[src/rtl/full_adder_pkg.sv]
// Shared definitions for the full-adder slice: default width and a
// reference {cout,sum} function usable by RTL checks and benches.
package full_adder_pkg;

  localparam int FA_DEFAULT_WIDTH = 1;
  localparam int FA_MAX_WIDTH     = 32;

  // Operands are zero-extended by the caller, so the exact result always fits.
  function automatic logic [FA_MAX_WIDTH:0] fa_ref(
    input logic [FA_MAX_WIDTH-1:0] a,
    input logic [FA_MAX_WIDTH-1:0] b,
    input logic                    cin
  );
    return {1'b0, a} + {1'b0, b} + {{FA_MAX_WIDTH{1'b0}}, cin};
  endfunction

endpackage

[src/rtl/full_adder_bit.sv]
// One-bit combinational full-adder cell, the link of the ripple chain.
module full_adder_bit (
  input  logic a,
  input  logic b,
  input  logic cin,
  output logic s,
  output logic co
);

  assign s  = a ^ b ^ cin;
  assign co = (a & b) | (a & cin) | (b & cin);

endmodule

[src/rtl/full_adder_seq.sv]
// WIDTH-bit ripple-carry adder with an optional output register stage
// (REG_OUT=1: latency 1; REG_OUT=0: purely combinational).
module full_adder_seq
  import full_adder_pkg::*;
#(
  parameter int WIDTH   = FA_DEFAULT_WIDTH,
  parameter int REG_OUT = 1
) (
  input  logic             clk,
  input  logic             reset,
  input  logic             in_valid,
  input  logic [WIDTH-1:0] a,
  input  logic [WIDTH-1:0] b,
  input  logic             cin,
  output logic [WIDTH-1:0] sum,
  output logic             cout,
  output logic             out_valid
);

  logic [WIDTH:0]   c;
  logic [WIDTH-1:0] s;

  assign c[0] = cin;

  for (genvar i = 0; i < WIDTH; i++) begin : g_chain
    full_adder_bit u_bit (
      .a  (a[i]),
      .b  (b[i]),
      .cin(c[i]),
      .s  (s[i]),
      .co (c[i+1])
    );
  end

  if (REG_OUT != 0) begin : g_reg
    localparam int RW = FA_MAX_WIDTH + 1;

    always_ff @(posedge clk) begin
      if (!reset) begin
        sum       <= '0;
        cout      <= 1'b0;
        out_valid <= 1'b0;
      end else begin
        out_valid <= in_valid;
        if (in_valid) begin
          sum  <= s;
          cout <= c[WIDTH];
        end
      end
    end

    logic [FA_MAX_WIDTH:0] ref_full;
    assign ref_full = fa_ref(FA_MAX_WIDTH'(a), FA_MAX_WIDTH'(b), cin);

    a_result: assert property (@(posedge clk) disable iff (!reset)
      out_valid |-> (RW'({cout, sum}) == $past(ref_full)));
  end else begin : g_comb
    // Clock and reset are intentionally ignored in the combinational build.
    logic ctrl_unused;
    assign ctrl_unused = clk ^ reset;

    assign sum       = s;
    assign cout      = c[WIDTH];
    assign out_valid = in_valid;
  end

endmodule

[config.mk]
export PLATFORM = asap7
export DESIGN_NAME = full_adder_seq
export DESIGN_NICKNAME = d
export VERILOG_FILES = /design/src/rtl/full_adder_pkg.sv /design/src/rtl/full_adder_bit.sv /design/src/rtl/full_adder_seq.sv
export SDC_FILE = /design/constraint.sdc
export NUM_CORES = 1
export LEC_CHECK = 0
export BUFFER_PORTS_ARGS = -buffer_cell BUFx4_ASAP7_75t_R
export CORE_AREA = 1 1 5.1 5.3
export CORNER = TC
export CTS_CLUSTER_DIAMETER = 20
export CTS_CLUSTER_SIZE = 20
export DETAILED_ROUTE_END_ITERATION = 6
export DIE_AREA = 0 0 6.1 6.3
export PLACE_DENSITY = 0.38
export SLEW_MARGIN = 20
export SYNTH_ARGS = -nofsm -noshare
export SYNTH_HDL_FRONTEND = slang
export SYNTH_HIERARCHICAL = 1
export SYNTH_MINIMUM_KEEP_SIZE = 0
export SYNTH_SLANG_ARGS = --single-unit
[constraint.sdc]
# times in ps, capacitances in fF
create_clock -name clk -period 410 [get_ports clk]
set_clock_uncertainty 5 [all_clocks]
set_input_delay 82 -clock clk [delete_from_list [all_inputs] [get_ports clk]]
set_output_delay 82 -clock clk [all_outputs]
set_load 5 [all_outputs]
==> results.md, run 1 <==
- DRT M2 WL: 11 um
- Die ar.: 38.4 um2
- Post-cts resize count: 0
- Placed wire-length estimate: 29.9 um
- Clock Path Buffers: 2
- Largest cells by area after synthesis: DFFHQNx1 (44%), AND2x2 (13%), FAx1 (10%), OA21x2 (10%), NOR2x1 (8.8%)
- Synth warnings: 33
- Leak: 2.99 nW
- Tcrit/Tclk final: 0.531
- Worst reg2reg startpoint: cout
- Multi-input gate area in the final layout: 0.846 um2
- Netlist cell types: 7
- Syn_area_per_cell: 0.125 um2
- Number of fill cells: 86
- CTS tree: done
- Drc violations: 0
- Most common cell after layout, fill and taps aside: BUFx4
- Hold Crit Depth: 2
- Placed instance area: 3.69 um2
- First DRT Iteration DRCs: 2
- CP required: 323 ps
- Most frequent cells in the layout: BUFx4 (8), BUFx2 (4), INVx1 (3), AND2x2 (3), DFFHQNx1 (3)
- Fin util: 0.243
- Largest net degree at the start of global routing: 6
- Maximum clock frequency: 4590 MHz
- Worst path max stage delay: 55 ps
- Worst VDD drop: 1.18 mV
- Critical Path Sink: cout
- Endpoints failing setup: 0
- Slowest-stage cell, CP: DFFHQNx1
- TritonRoute pass-1 iters: 2
- Non-Filler Instances: 58
- Pwr dens: 7580 nW/um2
- I/O pin total: 9
- Die width: 6.10 um
- Final hold slack: 67.9 ps
- Kind of end point of the critical path: primary output
- Mapped Cells: 16
- Clock-pin transition on the worst setup and hold timing paths: 9 ps
- Global-route wire length before repair: 54 um
- Setup bufs post-CTS: 0
- CP max FO: 2
- Unrepaired setup endpoints after global routing: false
- Setup_tns: 0 ps
- Max-slew headroom: 0.804
- Core ar.: 16.4 um2
- Die extent in y: 6.30 um
- Worst-Margin Slew: 62.9 ps
- Routability cong.: 0.458
- Post-route cell area: 3.98 um2
- Hold Crit Class: reg -> reg
- WL per Instance: 0.552 um
- Number of global-route vias before repair: 153
- M3 WL post-DR: 11 um
- Dpl cells: 54
- Row cnt: 15
- CP startpoint: cout
- Share of cells above drive strength 1: 0.679
- DR vias: 138
- Final wirelength: 32 um
- IO buf count: 8
- Synth Register Bits: 3
- CP startpoint kind: register
- Clock insertion delay at the later pin of the skew report: 33 ps
- Clk Tree Root Cell: BUFx2
- Clock period minus worst slack: 218 ps
- CTS Hold Bufs: 0
- Final Hold Vio Count: 0
- M4 WL: 6 um
- H-tree level count: 1
- Critical path class: reg -> out
- Area leader, netlist: DFFHQNx1
- Number of diodes: 0
- Vias per inst: 2.38
- WP data arrival: 131 ps
- Register area share after synthesis: 0.438
- Max Cap Viol: 0
- Overflow left after global routing: 0
- Critical path cell sequence: INVx1, BUFx4
- Nets: 36
- Reg-to-Reg End: cout
- Register area: 0.875 um2
- Reg2reg path depth: 2
- Synth top area share: 0.438
- Slew Viols, Final: 0
- R2R Setup Slk: 304 ps
- Status: finished, final reports clean
- Tot GR Track Use: 0.0142
- P&R area growth vs syn: 99.3%
- Starting Density: 0.122
- Sink Count: 3
- CTS buffer count: 3
- Post-Syn Nets: 23
- Cell Area, Synth: 2.00 um2
- ANT nets after route: 0
## metal layers
layer,GRT usage,vias to the layer above,share of wire
M1,-,66,-
M2,0.0174,58,0.34
M3,0.0155,11,0.34
M4,0.0172,3,0.19
M5,0.0250,0,0.13
M6,0,0,0
M7,0,-,0
## flip-flops by register name, indices dropped and copies added (netlist names)
register   count
sum            1
out_valid      1
cout           1
## stage by stage
stage	power (mW)	setup WS [ps]
6_report	0.0302	192
3_3_place_gp	0.0165	170
2_1_floorplan	0.0136	200
3_5_place_dp	0.0165	169
4_1_cts	0.0305	191
5_1_grt	0.0314	187
## how the worst min path moves through the flow
| stage | to | start |
|---|---|---|
| after floorplan | cout | cout |
| after global placement | cout | cout |
| after detailed placement | cout | cout |
| after CTS | cout | cout |
| after global routing | sum | reset |
| final | cout | cout |
## Yosys cell counts (all sizes together)
library cell and count:
NOR2 2, AND2 3, OA21 2, FA 1, INV 5, DFFHQN 3
## worst max-delay path, delay by kind of cell, from the launching register on
family / cells / cell delay, ps
DFF: 1 / 55
buffers and inverters: 2 / 41
## cell families (layout without fill, tap and decap cells)
logic type | after synthesis | after routing | share of synthesized area
buffers and inverters | 5 | 17 | 0.139
adder cells (fa/ha/maj) | 1 | 1 | 0.102
AO/OA/AOI/OAI | 2 | 2 | 0.102
flip-flops | 3 | 3 | 0.438
AND/OR/NAND/NOR | 5 | 5 | 0.219
## layout make-up
cell class | instances | area share
timing repair buffer | 8 | 0.205
sequential | 3 | 0.220
inverter | 5 | 0.0696
clock buffer | 4 | 0.0733
tap | 30 | 0.220
multi-input combinational | 8 | 0.212
## where the power goes
group | leakage (nW) | internal, mW | switching (mW)
clock | 0.273 | 0.00970 | 0.00423
sequential | 0.678 | 0.00943 | 0.000341
combinational | 2.04 | 0.00358 | 0.00290
total | 2.99 | 0.0227 | 0.00746
(Power assumes the default switching activity.)
==> run 2: changes to the inputs <==
Clock period 410 ps to 220 ps, I/O delays scaled along.
==> run 2 against run 1 <==
Sequential share of layout area stayed put; routed wire length stayed put; total power is 87% higher; clock power is 88% higher; count of clock-buffer cells in the layout stayed put; setup slack worse by 150 ps; combinational power is 87% higher; critical path depth stayed put; non-clock buffer count stayed put; via count is 2.9% higher; largest cell class unchanged; largest power group unchanged; highest routed layer unchanged.
==> results.md, run 2 (synthesis gave the netlist of run 1 again) <==
- Largest registers: cout (1), out_valid (1), sum (1) (unchanged)
- Row cnt: 15 (unchanged)
- Max Cap Viol: 0 (unchanged)
- Reg-to-Reg End: cout (unchanged)
- WP data arrival: 131 ps (about the same)
- Final Hold Vio Count: 0 (unchanged)
- Slowest-stage cell, CP: DFFHQNx1 (unchanged)
- Drc violations: 0 (unchanged)
- WP depth: 2 (unchanged)
- Max Used Layer: M5 (unchanged)
- Clock Path Buffers: 2 (unchanged)
- Leak: 2.99 nW (unchanged)
- CP top delay family: flip-flops (unchanged)
- Core ar.: 16.4 um2 (unchanged)
- Number of diodes: 0 (unchanged)
- Hold Crit Depth: 2 (unchanged)
- Critical path class: reg -> out (unchanged)
- Max-slew headroom: 0.805 (was 0.804)
- Number of global-route vias before repair: 166 (was 153)
- Clk Tree Root Cell: BUFx2 (unchanged)
- M4 WL: 5 um (was 6 um)
- CP max FO: 2 (unchanged)
- DR vias: 142 (was 138)
- Pwr dens: 14,200 nW/um2 (was 7580 nW/um2)
- Die extent in y: 6.30 um (unchanged)
- Most common cell after layout, fill and taps aside: BUFx4 (unchanged)
- Tcrit/Tclk final: 0.819
- Reg2reg path depth: 2 (unchanged)
- I/O pin total: 9 (unchanged)
- H-tree level count: 1 (unchanged)
- Number of buffer and inverter instances along the worst setup path: 2 (unchanged)
- Slew Viols, Final: 0 (unchanged)
- Kind of end point of the critical path: primary output (unchanged)
- Setup bufs post-CTS: 0 (unchanged)
- Global-route wire length before repair: 64 um (was 54 um)
- Final hold slack: 32.1 ps (was 67.9 ps)
- Worst reg2reg startpoint: cout (unchanged)
- DRT M2 WL: 12 um (was 11 um)
- Setup_tns: 0 ps (unchanged)
- Maximum clock frequency: 5550 MHz
- P&R area growth vs syn: 99.3% (unchanged)
- Clock insertion delay at the later pin of the skew report: 34 ps (was 33 ps)
- Nets: 36 (unchanged)
- Die width: 6.10 um (unchanged)
- R2R Setup Slk: 113 ps (was 304 ps)
- CTS tree: done (unchanged)
- Status: finished, final reports clean (unchanged)
- Worst-Margin Slew: 62.4 ps (was 62.9 ps)
- Clock period minus worst slack: 180 ps
- Post-cts resize count: 0 (unchanged)
- ANT nets after route: 0 (unchanged)
- CP startpoint kind: register (unchanged)
- Sink Count: 3 (unchanged)
- Hold Startpoint: reset (was cout)
- TritonRoute pass-1 iters: 2 (unchanged)
- Vias per inst: 2.45 (was 2.38)
- Clock-pin transition on the worst setup and hold timing paths: 9 ps (about the same)
- Final wirelength: 32 um (unchanged)
- CP required: 171 ps (was 323 ps)
- Placed wire-length estimate: 29.6 um (was 29.9 um)
- Worst path max stage delay: 55 ps (about the same)
- Share of cells above drive strength 1: 0.679 (unchanged)
- Die ar.: 38.4 um2 (unchanged)
- Routability cong.: 0.458 (about the same)
- Unrepaired setup endpoints after global routing: false (unchanged)
- First DRT Iteration DRCs: 2 (unchanged)
- Hold-critical path endpoint: sum (was cout)
- IO buf count: 8 (unchanged)
- Worst VDD drop: 2.09 mV (was 1.18 mV)
- CTS buffer count: 3 (unchanged)
- Critical path cell sequence: INVx1, BUFx4 (unchanged)
- CTS Hold Bufs: 0 (unchanged)
- Largest net degree at the start of global routing: 6 (unchanged)
- Overflow left after global routing: 0 (unchanged)
- WL per Instance: 0.552 um (unchanged)
- Hold Crit Class: in -> reg (was reg -> reg)
- Tot GR Track Use: 0.0162 (was 0.0142)
- M3 WL post-DR: 9 um (was 11 um)
- Starting Density: 0.122 (unchanged)
- Endpoints failing setup: 0 (unchanged)
- Most frequent cells in the layout: BUFx4 (8), BUFx2 (4), INVx1 (3), AND2x2 (3), DFFHQNx1 (3) (unchanged)
-- run 2: cell counts in the layout (fill, tap and decap cells not counted) --
No cell type changed its count.
-- run 2: area by class of cell --
cell class	count	area, um2
multi-input cells	8	0.846
clock buffers	4	0.292
well taps	30	0.875
flip-flops and latches	3	0.875
repair buffers	8	0.816
inverters	5	0.277
fillers	85	12.4
-- run 2: how the worst max path moves through the flow --
stage               startpoint   end  slack, ps
floorplan                    a   sum         48
global placement             a   sum         17
detailed placement           a   sum         16
CTS                       cout  cout         39
global route               sum   sum         34
finish                    cout  cout         40
-- run 2: power breakdown --
group          switching, mW  leakage (nW)  total, mW  internal, mW
registers           0.000637         0.678     0.0182        0.0176
clock network        0.00801         0.273     0.0261        0.0181
logic                0.00543          2.04     0.0121       0.00667
total                 0.0141          2.99     0.0564        0.0423
-- run 2: routing by layer --
| metal | global-route usage | vias to the layer above |
|---|---|---|
| M1 | - | 66 |
| M2 | 0.0256 | 58 |
| M3 | 0.0171 | 12 |
| M4 | 0.0161 | 6 |
| M5 | 0.0261 | 0 |
| M6 | 0 | 0 |
| M7 | 0 | - |
-- run 2: metrics by stage --
stage                     instance area, um2  power, mW  setup slack [ps]  cells  utilization
final                                   3.98     0.0564              39.8     58        0.243
after floorplan                         2.00     0.0253              47.9     16            -
after global routing                    3.98     0.0589              34.0     58        0.243
after CTS                               3.98     0.0570              38.8     58        0.243
after global placement                  3.69     0.0308              17.2     54        0.225
after detailed placement                3.69     0.0308              16.4     54        0.225
==> run 3: changes to the inputs <==
Settings changed: PLACE_DENSITY 0.38 to 0.39.
Clock period 220 ps to 151 ps, I/O delays scaled along.
==> run 3 against run 2 <==
The run now ends with setup timing unresolved; via count grew 9.9%; sequential power grew 45%; global-route usage increased by 0.12 points; critical path type unchanged; largest cell class is now buffers; highest routed layer unchanged.
==> results.md, run 3 (synthesis gave the netlist of run 1 again) <==
- ANT nets after route: 0 (unchanged)
- Routability cong.: 0.487 (was 0.458)
- CP startpoint kind: register (unchanged)
- Maximum clock frequency: 6360 MHz
- Final wirelength: 36 um (was 32 um)
- Die width: 6.10 um (unchanged)
- Die ar.: 38.4 um2 (unchanged)
- Unrepaired setup endpoints after global routing: true (was false)
- Kind of end point of the critical path: primary output (unchanged)
- Setup_tns: -11.8 ps (was 0 ps)
- Hold Crit Depth: 2 (unchanged)
- Clock period minus worst slack: 157 ps
- Vias per inst: 2.56 (was 2.45)
- Endpoints failing setup: 2 (was 0)
- Reg2reg path depth: 4 (was 2)
- Reg-to-Reg End: sum (was cout)
- Dpl cells: 54 (unchanged)
- Critical path cell sequence: INVx1, BUFx6f (was INVx1, BUFx4)
- Largest registers: cout (1), out_valid (1), sum (1) (unchanged)
- Top Usage Layer GRT: M4 (was M5)
- Global-route wire length before repair: 64 um (unchanged)
- R2R Setup Slk: 13 ps (was 113 ps)
- H-tree level count: 1 (unchanged)
- Row cnt: 15 (unchanged)
- CTS Hold Bufs: 0 (unchanged)
- Final Hold Vio Count: 0 (unchanged)
- I/O pin total: 9 (unchanged)
- CP top delay family: flip-flops (unchanged)
- Core ar.: 16.4 um2 (unchanged)
- Tcrit/Tclk final: 1.04
- WL per Instance: 0.590 um (was 0.552 um)
- Pwr dens: 19,800 nW/um2 (was 14,200 nW/um2)
- Nets: 39 (was 36)
- Routing usage on M3: 0.0138 (was 0.0171)
- Starting Density: 0.122 (unchanged)
- Sink Count: 3 (unchanged)
- Worst path max stage delay: 52 ps (was 55 ps)
- TritonRoute pass-1 iters: 2 (unchanged)
- Slowest-stage cell, CP: DFFHQNx1 (unchanged)
- WP depth: 2 (unchanged)
- Worst reg2reg startpoint: sum (was cout)
- Number of diodes: 0 (unchanged)
- Worst VDD drop: 2.96 mV (was 2.09 mV)
- DRT M2 WL: 12 um (unchanged)
- Slew Viols, Final: 0 (unchanged)
- M4 Use GR: 0.0310 (was 0.0161)
- IO buf count: 8 (unchanged)
- Hold Startpoint: reset (unchanged)
- Clock-pin transition on the worst setup and hold timing paths: 9 ps (about the same)
- Max Cap Viol: 0 (unchanged)
- DR vias: 156 (was 142)
- Fin util: 0.267 (was 0.243)
- Final setup margin: -6.22 ps (was 39.8 ps)
- WP data arrival: 122 ps (was 131 ps)
- DP Worst Slack: -37.3 ps (was 16.4 ps)
- CTS buffer count: 3 (unchanged)
- Worst-Margin Slew: 63.0 ps (was 62.4 ps)
- Failing checks: setup timing
- P&R area growth vs syn: 119% (was 99.3%)
- Clk Tree Root Cell: BUFx2 (unchanged)
- CTS tree: done (unchanged)
- Most frequent cells in the layout: BUFx4 (5), BUFx2 (4) (was BUFx4 (8), BUFx2 (4), INVx1 (3), AND2x2 (3), DFFHQNx1 (3))
- M2 usage: 0.0256 (about the same)
- Hold Crit Class: in -> reg (unchanged)
- Share of cells above drive strength 1: 0.710 (was 0.679)
- Number of global-route vias before repair: 164 (was 166)
- Number of buffer and inverter instances along the worst setup path: 2 (unchanged)
- CP required: 116 ps (was 171 ps)
- Status: finished, violations left (was finished, final reports clean)
- Most common cell after layout, fill and taps aside: BUFx4 (unchanged)
- Drc violations: 0 (unchanged)
- Clock insertion delay at the later pin of the skew report: 34 ps (about the same)
- Tot GR Track Use: 0.0173 (was 0.0162)
- M4 WL: 11 um (was 5 um)
- M3 WL post-DR: 9 um (unchanged)
- Critical path class: reg -> out (unchanged)
- Die extent in y: 6.30 um (unchanged)
- Hold-critical path endpoint: cout (was sum)
- First DRT Iteration DRCs: 6 (was 2)
- Leak: 3.80 nW (was 2.99 nW)
- Clock Path Buffers: 2 (unchanged)
- CP startpoint: sum (was cout)
- CP max FO: 2 (unchanged)
- Max-slew headroom: 0.803 (was 0.805)
- Non-Filler Instances: 61 (was 58)
- Largest net degree at the start of global routing: 6 (unchanged)
- Overflow left after global routing: 0 (unchanged)
run 3: changes by cell type in the layout (fill, tap and decap cells not counted):
cell,delta
BUFx3,+3
BUFx4,-3
BUFx6f,+3
run 3: cell type report:
class                           instances  area, um2
Clock buffer                            4      0.292
Fill cell                              84       12.0
Inverter                                5      0.277
Multi-Input combinational cell          8      0.846
Sequential cell                         3      0.875
Tap cell                               30      0.875
Timing Repair Buffer                   11       1.21
run 3: worst max-delay path by stage:
stage / end / slack [ps]
floorplan: sum / -6
global placement: sum / -36
detailed placement: sum / -37
CTS: sum / -8
global route: cout / -12
finish: sum / -6
run 3: what timing repair did:
| action | CTS | global route |
|---|---|---|
| setup buffers | 2 | 1 |
| setup endpoints to repair | 3 | 3 |
| hold endpoints to repair | 0 | 0 |
| gates resized for setup | 6 | 0 |
run 3: layer usage:
metal | vias to the layer above | share of wire
M7 | - | 0
M6 | 0 | 0
M5 | 0 | 0.083
M4 | 5 | 0.31
M3 | 12 | 0.25
M2 | 67 | 0.33
M1 | 72 | -
run 3: stage by stage:
stage / hold slack [ps] / instance area (um2) / power [mW]
floorplan: 28.3 / 2.00 / 0.0369
global placement: 55.2 / 3.69 / 0.0448
detailed placement: 55.2 / 3.69 / 0.0449
CTS: 17.5 / 4.29 / 0.0869
global route: 16.4 / 4.37 / 0.0910
finish: 18.5 / 4.37 / 0.0866
run 3: report_power, final:
| part | total, mW | switching, mW | leakage (nW) | internal (mW) |
|---|---|---|---|---|
| clock | 0.0383 | 0.0120 | 0.273 | 0.0263 |
| combinational | 0.0220 | 0.00908 | 2.85 | 0.0129 |
| sequential | 0.0263 | 0.000701 | 0.678 | 0.0256 |
run 3: worst register-to-register path, stage delays in order (launching register included):
cell and delay [ps]:
DFFHQNx1 52, BUFx3 22, BUFx3 17, NOR2x1 10
OA21x2 21
